[src/rtl/wb_stage.sv]
// Write-back stage: selects result source, registers one transaction, commits it to the register file and owns HI/LO.
// Optional forwarding outputs are compiled in when WB_BYPASS_EN is defined.
module wb_stage #(
  parameter int DATA_W   = 32,
  parameter int ADDR_W   = 5,
  parameter int LINK_REG = 31
) (
  input  logic              clk,
  input  logic              rst,
  input  logic              in_valid,
  output logic              in_ready,
  input  logic [2:0]        src_sel,
  input  logic [DATA_W-1:0] alu_result,
  input  logic [DATA_W-1:0] mem_dout,
  input  logic [DATA_W-1:0] pc_link,
  input  logic [ADDR_W-1:0] rd_addr,
  input  logic              reg_write,
  input  logic              hilo_we,
  input  logic [DATA_W-1:0] hi_in,
  input  logic [DATA_W-1:0] lo_in,
  input  logic              rf_stall,
  output logic              rf_we,
  output logic [ADDR_W-1:0] rf_waddr,
  output logic [DATA_W-1:0] rf_wdata,
`ifdef WB_BYPASS_EN
  output logic              fwd_valid,
  output logic [ADDR_W-1:0] fwd_addr,
  output logic [DATA_W-1:0] fwd_data,
`endif
  output logic [DATA_W-1:0] hi,
  output logic [DATA_W-1:0] lo,
  output logic              err_sel
);

  localparam logic [ADDR_W-1:0] LINK_A = ADDR_W'(LINK_REG);

  logic              r_vld_p1;
  logic              r_wflag_p1;
  logic [ADDR_W-1:0] r_waddr_p1;
  logic [DATA_W-1:0] r_wdata_p1;
  logic [DATA_W-1:0] r_hi;
  logic [DATA_W-1:0] r_lo;
  logic              r_err;

  logic              w_accept;
  logic              w_legal;
  logic [ADDR_W-1:0] w_waddr_p0;
  logic [DATA_W-1:0] w_wdata_p0;

  function automatic logic [DATA_W-1:0] sel_data(
    input logic [2:0]        sel,
    input logic [DATA_W-1:0] alu,
    input logic [DATA_W-1:0] mem,
    input logic [DATA_W-1:0] hiv,
    input logic [DATA_W-1:0] lov,
    input logic [DATA_W-1:0] link
  );
    logic [DATA_W-1:0] d;
    d = '0;
    case (sel)
      3'b000:  d = alu;
      3'b001:  d = mem;
      3'b010:  d = hiv;
      3'b011:  d = lov;
      3'b100:  d = link;
      default: d = '0;
    endcase
    return d;
  endfunction

  assign in_ready   = !r_vld_p1 || !rf_stall;
  assign w_accept   = in_valid && in_ready;
  assign w_legal    = (src_sel <= 3'b100);
  // HI/LO are read from the registers before this edge's own hilo_we update
  assign w_wdata_p0 = sel_data(src_sel, alu_result, mem_dout, r_hi, r_lo, pc_link);
  assign w_waddr_p0 = (src_sel == 3'b100 && rd_addr == '0) ? LINK_A : rd_addr;

  // ---- p0 -> p1 boundary ----
  always_ff @(posedge clk) begin
    if (rst) begin
      r_vld_p1   <= 1'b0;
      r_wflag_p1 <= 1'b0;
      r_waddr_p1 <= '0;
      r_wdata_p1 <= '0;
      r_hi       <= '0;
      r_lo       <= '0;
      r_err      <= 1'b0;
    end else begin
      if (w_accept) begin
        r_vld_p1   <= 1'b1;
        r_wflag_p1 <= reg_write && w_legal;
        r_waddr_p1 <= w_waddr_p0;
        r_wdata_p1 <= w_wdata_p0;
        if (hilo_we) begin
          r_hi <= hi_in;
          r_lo <= lo_in;
        end
        if (!w_legal) r_err <= 1'b1;
      end else if (!rf_stall) begin
        r_vld_p1 <= 1'b0;
      end
    end
  end

  assign rf_we    = r_vld_p1 && r_wflag_p1 && !rf_stall && (r_waddr_p1 != '0);
  assign rf_waddr = r_waddr_p1;
  assign rf_wdata = r_wdata_p1;
  assign hi       = r_hi;
  assign lo       = r_lo;
  assign err_sel  = r_err;

`ifdef WB_BYPASS_EN
  assign fwd_valid = r_vld_p1 && r_wflag_p1 && (r_waddr_p1 != '0);
  assign fwd_addr  = r_waddr_p1;
  assign fwd_data  = r_wdata_p1;
`endif

endmodule

[config.mk]
export PLATFORM = asap7
export DESIGN_NAME = wb_stage
export DESIGN_NICKNAME = d
export VERILOG_FILES = /design/src/rtl/wb_stage.sv
export SDC_FILE = /design/constraint.sdc
export NUM_CORES = 1
export LEC_CHECK = 0
export BUFFER_PORTS_ARGS = -buffer_cell BUFx4_ASAP7_75t_R
export CORE_MARGIN = 1.5
export CORE_UTILIZATION = 44
export CORNER = TC
export DETAILED_ROUTE_END_ITERATION = 10
export HOLD_SLACK_MARGIN = 15.0
export PLACE_DENSITY_LB_ADDON = 0.08
export SETUP_SLACK_MARGIN = 20.0
export SLEW_MARGIN = 20
export SYNTH_ARGS = -nofsm -noshare
export SYNTH_HDL_FRONTEND = slang
export SYNTH_SLANG_ARGS = --single-unit
[constraint.sdc]
# times in ps, capacitances in fF
create_clock -name clk -period 399 [get_ports clk]
set_input_delay 39.9 -clock clk [delete_from_list [all_inputs] [get_ports clk]]
set_output_delay 39.9 -clock clk [all_outputs]
set_load 0.5 [all_outputs]
-- Word level (Yosys, flattened, before mapping)
Index checks and enable logic that the tools add are counted.
- bitwise operators: 1
- reductions and logical operators: 14
- $lt $le $gt $ge: 1
- equal/unequal tests: 5
- mux-type cells: 4
- operators by type and width (cell ; count):
    $pmux W32 S5 ; 1
    $eq A3 B2 Y1 const B ; 2
    $logic_and A1 B1 Y1 ; 6
    $logic_not A5 Y1 ; 1
    $mux W5 ; 1
    $reduce_bool A5 Y1 ; 1
    $reduce_and A2 Y1 ; 2
    $eq A3 B1 Y1 const B ; 1
    $eq A3 B3 Y1 const B ; 1
    $le A3 B3 Y1 const B ; 1
    $logic_not A3 Y1 ; 1
    $logic_not A1 Y1 ; 2
    $mux W1 ; 2
    $ne A2 B1 Y1 const B ; 1
    $logic_or A1 B1 Y1 ; 1
    $not A1 Y1 ; 1
- register bits after elaboration: 104
- word-level logic and storage cells: 32
- output and inout port bits: 104
- input bits: 174

-- Longest topological paths before layout
Gate-level depths: netlist of run 1.
- depth in word-level cells: 4
- depth in mapped cells: 7
- mapped depth without buffers: 5

-- Worst setup path before layout of run 1
No wires, ideal clock.
- path type: register to register
- start: reg r_vld_p1
- end: reg r_wdata_p1[5], in the netlist rf_wdata[5]
- setup slack: 174.2 ps
- clock period less this slack: 224.8 ps
- buffers on the path: 2
- setup time: 20.1 ps
- data arrival time: 204.7 ps
- required time: 378.9 ps
- cell stages (with the launch flop): 7
- path through: DFFHQNx1 INVx1 NAND2x1 AND2x4 BUFx2 BUFx2 OA211x2
- word-level cells in the longest chain between the ends: 3
- ends and longest elaborated chain (item ; RTL line ; text):
    start, declared ; 37 ; logic r_vld_p1;
    start signal, assigned ; 81 ; r_vld_p1 <= 1'b0;
    start signal, assigned ; 90 ; r_vld_p1 <= 1'b1;
    start signal, assigned ; 100 ; r_vld_p1 <= 1'b0;
    $logic_not A1 Y1 ; 71 ; assign in_ready = !r_vld_p1 || !rf_stall;
    $logic_or A1 B1 Y1 ; 71 ;
    net in_ready ; 11 ; output logic in_ready,
    $logic_and A1 B1 Y1 ; 72 ; assign w_accept = in_valid && in_ready;
    end signal, assigned ; 93 ; r_wdata_p1 <= w_wdata_p0;
    end, declared ; 40 ; logic [DATA_W-1:0] r_wdata_p1;
The timed path passes the listed nets, and every way through them passes these cells.
A chain may end at the register's enable or synchronous reset.

-- Worst setup path in the final report of run 1
- start: reg r_vld_p1
- end: reg r_hi[11], in the netlist hi[11]
- word-level cells in the longest chain between the ends: 4
- ends and longest elaborated chain (item ; RTL line ; text):
    $logic_not A1 Y1 ; 71 ;
    $logic_or A1 B1 Y1 ; 71 ;
    $logic_and A1 B1 Y1 ; 72 ;
    $reduce_and A2 Y1 (no source line) ; -- ;
    end signal, assigned ; 95 ; r_hi <= hi_in;
    end, declared ; 41 ; logic [DATA_W-1:0] r_hi;
No other way between the ends.

==> flow_metrics.env, run 1 <==
export IMPL_run_status="finished, final reports clean"
export IMPL_clkTransAtPathRegs_ps=31
export IMPL_route_detailed_drc=0
export IMPL_port_buffers=277
export IMPL_critical_path_endpoint="hi[11]"
export IMPL_mappedNetlistNets=809
export IMPL_tritoncts="done"
export IMPL_detail_route_vias_per_cell=7.52
export IMPL_synth_adder_area_share_pct=0
export IMPL_rows=48
export IMPL_final_net_count=1118
export IMPL_drt_iter0_markers=219
export IMPL_worst_setup_path_end_kind="flip-flop"
export IMPL_final_max_slew_viol_count=0
export IMPL_antenna_cells=0
export IMPL_syn_cell_area_um2=77.7
export IMPL_power_share_combinational_pct=29.7
export IMPL_critical_path_required_ps=454
export IMPL_worst_path_max_fanout=81
export IMPL_p_leak_uw=0.107
export IMPL_floorplan_die_area_um2=265
export IMPL_timing_hold_worst_path_depth=4
export IMPL_xor_xnor_share_of_the_synthesized_area_pct=0
export IMPL_area_growth_syn_to_layout_pct=44.4
export IMPL_seq_power_share_pct=45.9
export IMPL_crit_path_category="reg2reg"
export IMPL_cts_resized_gates=0
export IMPL_detailedRoute_firstPassIterationCount=5
export IMPL_ctsLongestPathBuffers=2
export IMPL_drt_wl_total_um=2740
export IMPL_timing_final_setup_violations=0
export IMPL_timing_final_crit_period_ps=312
export IMPL_cts_hold_repair_buffers=68
export IMPL_grt_start_max_net_pins=82
export IMPL_grt_use_m3_pct=21.3
export IMPL_numClockSinks=104
export IMPL_skew_ps=5.25
export IMPL_post_route_cells_drive_above_1_share_pct=54.9
export IMPL_r2r_cells=6
export IMPL_final_hold_worst_slack_ps=18.7
export IMPL_insertion_delay_ps=69
export IMPL_critPathArrivalTime_ps=367
export IMPL_fp_coreArea_um2=171
export IMPL_cell_types_with_the_largest_area_share_after_synthesis="DFFHQNx1 (39%), OA211x2 (14%), AO21x1 (9.7%), INVx1 (6.1%), AO32x1 (5.6%)"
export IMPL_grt_setup_unrepaired="false"
export IMPL_ir_worst_vdd_mv=2.51
export IMPL_detailroute_via_count=7858
export IMPL_chipHeight_um=16.3
export IMPL_sequential_fraction_of_the_synthesis_area_pct=39.0
export IMPL_startpoint="r_vld_p1"
export IMPL_top_usage_layer="M2"
export IMPL_final_worst_path_period_share_pct=78.2
export IMPL_synthDominantCellAreaShare_pct=39.0
export IMPL_post_synth_cell_area_avg_um2=0.122
export IMPL_post_cts_setup_buffer_count=0
export IMPL_pint_uw=542
export IMPL_die_width_um=16.3
export IMPL_reg2reg_from="r_vld_p1"
export IMPL_switchingPower_uw=205
export IMPL_power_density_nw_per_um2=6670
export IMPL_routedWlPerCell_um=2.62
export IMPL_drt_antenna_violating_nets=0
export IMPL_hp_class="in2reg"
export IMPL_synthDominantAreaCellType="DFFHQNx1"
export IMPL_groute_layer_m4_usage_pct=6.11
export IMPL_pin_count=278
export IMPL_timing_reg2reg_setup_slack_ps=87
export IMPL_power_share_switching_pct=27.4
export IMPL_synth_simple_gate_area_share_pct=11.5
export IMPL_clk_root_buffer_cell="BUFx4"
export IMPL_gp_congestion=0.605
export IMPL_synth_cells=635
export IMPL_crit_reg2reg_capture="hi[11]"
export IMPL_final_hold_viol_count=0
export IMPL_synth_warning_count=1
export IMPL_worstSetupStartpointType="flip-flop"
export IMPL_via_count_of_the_first_global_routing_pass=7119
export IMPL_compound_cell_area_share_of_the_yosys_netlist_pct=37.2
export IMPL_worstMarginPinSlew_ps=215
export IMPL_grt_first_pass_wirelength_um=4020
export IMPL_timing_slew_headroom_pct=32.7
export IMPL_dp_final_hpwl_um=2070
export IMPL_cts_buffers_inserted=9
export IMPL_grt_overflow_total=0
export IMPL_tns_ps=0
export IMPL_power_frac_clock_pct=24.5
export IMPL_track_usage_pct=12.1
export IMPL_maxClockFrequency_mhz=3200
export IMPL_cap_viol_max_count=0
export IMPL_dominant_combinational_cell_family_by_area_after_synthesis="compound AO/OA/AOI/OAI gates"
export IMPL_grt_util_m2_pct=26.6
export IMPL_count_of_unique_library_cells_instantiated_by_yosys=30
export IMPL_synth_seq_cells=104
export IMPL_initial_utilization_pct=45.3
export IMPL_cts_htree_levels=3
worst min-delay path by stage:
stage | slack [ps] | startpoint | to
3_3_place_gp | 59 | rf_wdata[0] | rf_wdata[0]
5_1_grt | 15 | pc_link[10] | rf_wdata[10]
6_report | 19 | rst | rf_wdata[3]
3_5_place_dp | 59 | rf_wdata[0] | rf_wdata[0]
2_1_floorplan | 48 | in_valid | r_vld_p1
4_1_cts | 16 | pc_link[13] | rf_wdata[13]
worst max-delay path, cell delays in order (launching register included):
cell	delay, ps
DFFHQNx1	59
INVx1	15
NAND2x1	23
AND2x4	45
BUFx10	48
AO21x1	37
OA211x2	27
metrics by stage:
step                instances  util [%]  setup WS [ps]  cell area, µm²  total power (µW)
finish                   1045      65.4           86.9             112               747
detailed placement        957      61.3            100             105               565
floorplan                 635         -            174            77.7               469
global placement          957      61.3            106             105               562
CTS                      1041      65.2            112             112               747
global route             1045      65.4           89.6             112               767
metal layers:
layer,vias up,share of wire [%],routed length [µm]
M1,2883,-,-
M2,4057,36,980
M3,742,42,1140
M4,176,14,397
M5,0,8.0,219
M6,0,0,0
M7,-,0,0
cells by family (layout without fill, tap and decap cells):
| kind of cell | after synthesis | in the layout |
|---|---|---|
| simple gates | 96 | 96 |
| buf+inv | 170 | 484 |
| flops | 104 | 104 |
| compound gates | 265 | 265 |
power groups by stage:
stage / Clock [µW] / Combinational (µW) / Sequential [µW]
final: 183 / 222 / 343
after global routing: 192 / 231 / 344
after CTS: 183 / 221 / 343
after detailed placement: 0 / 209 / 356
after global placement: 0 / 207 / 356
after floorplan: 0 / 115 / 354
cells in the mapped netlist:
| master | n |
|---|---|
| OA211x2 | 92 |
| OR3x1 | 6 |
| INVx1 | 108 |
| OAI21x1 | 5 |
| BUFx6f | 3 |
| AND2x4 | 2 |
| AND2x2 | 25 |
| AOI211x1 | 2 |
| AOI22x1 | 4 |
| AO22x1 | 7 |
| NOR2x1 | 22 |
| OR4x1 | 17 |
| AO221x1 | 6 |
| NOR2x2 | 2 |
| AO32x1 | 37 |
| OR2x2 | 2 |
| OR5x1 | 1 |
| OA222x2 | 4 |
| INVx2 | 1 |
| OA21x2 | 17 |
| AND4x1 | 2 |
| NAND2x1 | 7 |
| AO21x1 | 86 |
| AOI21x1 | 5 |
| BUFx3 | 2 |
| BUFx2 | 55 |
| INVx3 | 1 |
| AND5x1 | 1 |
| DFFHQNx1 | 104 |
| AND3x1 | 9 |
state kept, by name, summed over array words and instances, names as in the netlist:
signal and cells:
hi 32, err_sel 1, r_wflag_p1 1, lo 32, rf_wdata 32, r_vld_p1 1
rf_waddr 5
final cells by class:
type	count	area, µm²
sequential	104	30.3
clock inverter	4	0.408
timing repair buffer	358	34.4
multi-input combinational	361	37.9
clock buffer	12	1.44
tap	96	2.80
fill	932	59.3
inverter	110	4.87
cells in the final DEF, fill, tap and decap left out, types with 8 or more instances in the layout:
master    Yosys  final
BUFx4         0    286
INVx1       108    107
DFFHQNx1    104    104
OA211x2      92     92
AO21x1       86     86
BUFx2        55     72
AO32x1       37     37
AND2x2       25     25
NOR2x1       22     22
OR4x1        17     17
OA21x2       17     17
AND3x1        9      9
BUFx3         2      8
Note: power is estimated with default switching activity, not from simulation.
==> inputs of run 2 (changes only) <==
- clock period: 399 -> 325 ps (I/O delays scaled with it)
==> run 2 against run 1 <==
Net effect:
- non-clock buffer count is 55 higher
- maximum frequency is 15% higher
- sequential share of layout area is 1.1 points lower
- clock skew is 0.37 ps lower
- critical path depth stayed put
- wire length is 1.5% higher
- global-route usage hardly changed
==> flow_metrics.env, run 2 (synthesis gave the netlist of run 1 again) <==
export IMPL_m3RoutedLength_um=1170
export IMPL_m2Wirelength_um=1000
export IMPL_final_common_cell="BUFx4"
export IMPL_worst_setup_path_end_kind="flip-flop"
export IMPL_dp_cells=960
export IMPL_power_density_nw_per_um2=8400
export IMPL_gp_congestion=0.594
export IMPL_multi_input_area_um2=37.9
export IMPL_grt_start_max_net_pins=66
export IMPL_route_detailed_drc=0
export IMPL_p_leak_uw=0.113
export IMPL_via_count_of_the_first_global_routing_pass=7335
export IMPL_worstMarginPinSlew_ps=101
export IMPL_final_hold_worst_slack_ps=18.2
export IMPL_clkTransAtPathRegs_ps=32
export IMPL_antenna_cells=0
export IMPL_tritoncts="done"
export IMPL_critPathArrivalTime_ps=327
export IMPL_post_route_cells_drive_above_1_share_pct=57.4
export IMPL_insertion_delay_ps=67
export IMPL_drt_iter0_markers=199
export IMPL_nFillCells=870
export IMPL_hold_path_end="rf_wdata[18]"
export IMPL_fp_coreArea_um2=171
export IMPL_finalNonFillerCells=1100
export IMPL_chipHeight_um=16.3
export IMPL_die_width_um=16.3
export IMPL_critical_path_required_ps=379
export IMPL_timing_slew_headroom_pct=68.4
export IMPL_timing_final_setup_violations=0
export IMPL_detailedRoute_firstPassIterationCount=4
export IMPL_final_hold_viol_count=0
export IMPL_timing_reg2reg_setup_slack_ps=53
export IMPL_most_common_layout_cells="BUFx4 (286), BUFx2 (124), INVx1 (107)"
export IMPL_clk_root_buffer_cell="BUFx4"
export IMPL_area_growth_syn_to_layout_pct=50.5
export IMPL_r2r_cells=6
export IMPL_detailroute_via_count=8054
export IMPL_detail_route_vias_per_cell=7.32
export IMPL_crit_reg2reg_capture="hi[23]"
export IMPL_grt_overflow_total=0
export IMPL_rows=48
export IMPL_ctsLongestPathBuffers=2
export IMPL_maxClockFrequency_mhz=3670
export IMPL_drt_antenna_violating_nets=0
export IMPL_ir_worst_vdd_mv=2.90
export IMPL_area_sequential_um2=30.3
export IMPL_crit_path_category="reg2reg"
export IMPL_drt_wl_total_um=2780
export IMPL_port_buffers=277
export IMPL_pin_count=278
export IMPL_grt_first_pass_wirelength_um=4030
export IMPL_track_usage_pct=12.1
export IMPL_hold_path_startpoint="src_sel[1]"
export IMPL_hp_class="in2reg"
export IMPL_timing_hold_worst_path_depth=3
export IMPL_cts_buffers_inserted=9
export IMPL_numClockSinks=104
export IMPL_grt_setup_unrepaired="false"
export IMPL_reg2reg_from="r_vld_p1"
export IMPL_skew_ps=4.88
export IMPL_floorplan_die_area_um2=265
export IMPL_cts_htree_levels=3
export IMPL_detailroute_wirelength_m4_um=385
export IMPL_initial_utilization_pct=45.3
export IMPL_timing_final_crit_period_ps=272
export IMPL_cap_viol_max_count=0
export IMPL_tns_ps=0
export IMPL_worstSetupStartpointType="flip-flop"
export IMPL_final_worst_path_period_share_pct=83.8
export IMPL_final_max_slew_viol_count=0
export IMPL_post_cts_setup_buffer_count=0
export IMPL_dp_final_hpwl_um=2070
export IMPL_final_net_count=1173
export IMPL_routedWlPerCell_um=2.53
export IMPL_run_status="finished, final reports clean"
export IMPL_worst_path_max_fanout=40
run 2: changes by cell type in the layout (fill, tap and decap cells not counted), sizes merged:
cell,change
INV,-1
BUF,+56
run 2: how the worst max path moves through the flow:
stage	from	end	slack [ps]	cells after the start
2_1_floorplan	r_vld_p1	rf_wdata[5]	100	6
3_3_place_gp	src_sel[0]	rf_wdata[12]	58	6
3_5_place_dp	src_sel[1]	rf_wdata[19]	55	6
4_1_cts	r_vld_p1	lo[9]	59	6
5_1_grt	r_vld_p1	hi[8]	45	6
6_report	r_vld_p1	hi[23]	53	6
run 2: cell type report:
type                       count  area share, %
tap                           96           2.40
clock buffer                  13           1.88
timing repair buffer         413           33.0
multi-input combinational    361           32.4
clock inverter                 3          0.237
sequential                   104           25.9
inverter                     110           4.17
run 2: report_power, final:
group | switching [µW] | internal [µW] | leakage (µW)
logic | 107 | 176 | 0.0857
clock network | 136 | 142 | 0.00345
registers | 11.9 | 409 | 0.0234
total | 255 | 727 | 0.113
run 2: per-stage QoR:
stage / area, µm² / utilization, % / power, µW / worst slack [ps]
global placement: 105 / 61.4 / 691 / 58.2
floorplan: 77.7 / - / 576 / 100
CTS: 115 / 67.0 / 976 / 59.0
detailed placement: 105 / 61.4 / 693 / 54.8
finish: 117 / 68.2 / 982 / 52.7
global route: 117 / 68.2 / 1000 / 44.9
run 2: layer usage:
layer  vias to the layer above  global-route usage [%]  part of all wire [%]
M1                        2993                       -                     -
M2                        4192                    26.7                    36
M3                         695                    21.1                    42
M4                         174                    5.69                    14
M5                           0                    6.18                   8.2
M6                           0                       0                     0
M7                           -                       0                     0
run 2: repair_timing:
| item | in CTS | in global routing |
|---|---|---|
| endpoints found under the hold margin | 77 | 27 |
| gates resized for setup | 0 | 0 |
| hold buffers | 97 | 27 |
run 2: worst max-delay path, cell delays in order (launching register included):
cell and delay, ps:
DFFHQNx1 59, INVx1 18, NAND2x1 18, AND2x4 31
NAND2x1 20, BUFx3 53, OA211x2 44
==> inputs of run 3 (changes only) <==
- clock period: 325 -> 245 ps (I/O delays scaled with it)
==> run 3 against run 2 <==
Net effect:
- the run now ends with negative setup slack unresolved
- combinational power is 53% higher
- via count is 5.6% higher
- worst hold slack better by 0.098 ps
- clock skew is 0.64 ps higher
- largest cell class unchanged
- core utilization is 5.4 points higher
- highest routed layer unchanged
- critical path type is now reg2out
==> flow_metrics.env, run 3 (synthesis gave the netlist of run 1 again) <==
export IMPL_run_status="complete, but fails checks"
export IMPL_violations_in_the_final_reports="negative setup slack"
export IMPL_final_common_cell="BUFx4"
export IMPL_m2Wirelength_um=1010
export IMPL_routedWlPerCell_um=2.58
export IMPL_track_usage_pct=12.8
export IMPL_final_hold_worst_slack_ps=18.3
export IMPL_nFillCells=825
export IMPL_pint_uw=974
export IMPL_switchingPower_uw=347
export IMPL_grt_start_max_net_pins=53
export IMPL_dp_final_hpwl_um=2110
export IMPL_via_count_of_the_first_global_routing_pass=7898
export IMPL_detailedRoute_firstPassIterationCount=5
export IMPL_insertion_delay_ps=68
export IMPL_totalPowerFinal_uw=1320
export IMPL_chipHeight_um=16.3
export IMPL_grt_overflow_total=0
export IMPL_design_area_um2=126
export IMPL_critical_path_max_stage_delay_ps=57
export IMPL_p_leak_uw=0.126
export IMPL_r2r_cells=7
export IMPL_drt_iter0_markers=297
export IMPL_detailroute_wirelength_m4_um=428
export IMPL_drt_wl_total_um=3020
export IMPL_post_place_ws_ps=-5.73
export IMPL_post_route_cells_drive_above_1_share_pct=60.3
export IMPL_cts_buffers_inserted=9
export IMPL_ir_worst_vdd_mv=4.69
export IMPL_cap_viol_max_count=0
export IMPL_antenna_cells=0
export IMPL_worst_setup_path_end_kind="output pin"
export IMPL_die_width_um=16.3
export IMPL_power_share_switching_pct=26.3
export IMPL_timing_final_crit_period_ps=246
export IMPL_detail_route_vias_per_cell=7.28
export IMPL_initial_utilization_pct=45.3
export IMPL_hp_class="in2reg"
export IMPL_final_worst_path_period_share_pct=100
export IMPL_grt_first_pass_wirelength_um=4260
export IMPL_drt_antenna_violating_nets=0
export IMPL_detailroute_via_count=8507
export IMPL_critPathArrivalTime_ps=221
export IMPL_tritoncts="done"
export IMPL_clk_root_buffer_cell="BUFx4"
export IMPL_timing_slew_headroom_pct=73.3
export IMPL_final_max_slew_viol_count=0
export IMPL_crit_path_category="reg2out"
export IMPL_critical_path_required_ps=221
export IMPL_cts_htree_levels=3
export IMPL_floorplan_die_area_um2=265
export IMPL_power_share_combinational_pct=32.7
export IMPL_power_density_nw_per_um2=10500
export IMPL_dpl_instance_area_um2=107
export IMPL_m3RoutedLength_um=1340
export IMPL_crit_path_cell_trace="AND5x1 -> OR4x1 -> INVx1 -> BUFx4f"
export IMPL_port_buffers=277
export IMPL_seq_power_share_pct=42.3
export IMPL_ctsLongestPathBuffers=2
export IMPL_timing_reg2reg_setup_slack_ps=9
export IMPL_worstMarginPinSlew_ps=85.5
export IMPL_timing_final_setup_violations=1
export IMPL_clkTransAtPathRegs_ps=32
export IMPL_pin_count=278
export IMPL_worstSetupStartpointType="flip-flop"
export IMPL_tns_ps=-0.608
export IMPL_maxClockFrequency_mhz=4070
export IMPL_power_frac_clock_pct=25.0
export IMPL_rows=48
export IMPL_gp_congestion=0.596
export IMPL_slowest_stage="DFFHQNx1"
export IMPL_fp_coreArea_um2=171
export IMPL_setup_slack_of_the_critical_path_after_layout_ps=-0.608
export IMPL_timing_hold_worst_path_depth=5
export IMPL_skew_ps=5.52
export IMPL_final_hold_viol_count=0
export IMPL_most_common_layout_cells="BUFx4 (284), BUFx2 (152), INVx1 (107)"
export IMPL_route_detailed_drc=0
export IMPL_final_net_count=1241
export IMPL_area_growth_syn_to_layout_pct=62.5
export IMPL_grt_setup_unrepaired="true"
export IMPL_numClockSinks=104
export IMPL_worst_path_max_fanout=2
## run 3: cell count changes in the layout (fill, tap and decap cells not counted), moves of 2 or more
cell     change
BUFx6f      +16
BUFx4f       +3
BUFx4        -2
BUFx2       +28
BUFx12f     +18
BUFx3        +8
## run 3: what timing repair did
action | 4_1_cts | 5_1_grt
hold buffers | 149 | 1
pin swaps | 22 | 16
endpoints found under the setup margin | 69 | 91
gates resized for setup | 27 | 36
endpoints found under the hold margin | 82 | 1
gates cloned | 5 | 10
setup buffers | 4 | 9
## run 3: layer usage
layer  part of all wire (%)  global-route usage, %  up-vias
M5                      8.1                   6.85        0
M2                       33                   27.0     4401
M1                        -                      -     3129
M6                        0                      0        0
M7                        0                      0        -
M4                       14                   5.69      175
M3                       44                   23.4      802
## run 3: area by class of cell
type / count / area, µm² / share of cell area (%)
multi-input combinational: 361 / 38.0 / 30.1
tap: 96 / 2.80 / 2.22
timing repair buffer: 481 / 48.1 / 38.1
clock inverter: 2 / 0.175 / 0.139
sequential: 104 / 30.3 / 24.0
inverter: 110 / 4.87 / 3.86
clock buffer: 14 / 1.95 / 1.55
## run 3: metrics by stage
step           utilization [%]  instances
2_1_floorplan                -        635
3_3_place_gp              62.5        974
3_5_place_dp              62.5        974
4_1_cts                   71.5       1148
5_1_grt                   73.6       1168
6_report                  73.6       1168
## run 3: path summary, 6_finish.rpt
path                                      from           end
worst max-delay path               rf_waddr[3]         rf_we
worst min-delay path            alu_result[22]  rf_wdata[22]
worst max register to register        r_vld_p1         lo[5]
worst min register to register     rf_wdata[0]   rf_wdata[0]
## run 3: power by group through the flow
stage               logic (µW)  registers (µW)  clock network (µW)
finish                     432             559                 330
global route               448             560                 345
CTS                        406             558                 330
detailed placement         349             580                   0
global placement           346             579                   0
floorplan                  187             576                   0
## run 3: worst max-delay path, delay by kind of cell, from the launching register on
family        cells  cell delay [ps]
simple gates      2               68
flops             1               57
buf+inv           2               29
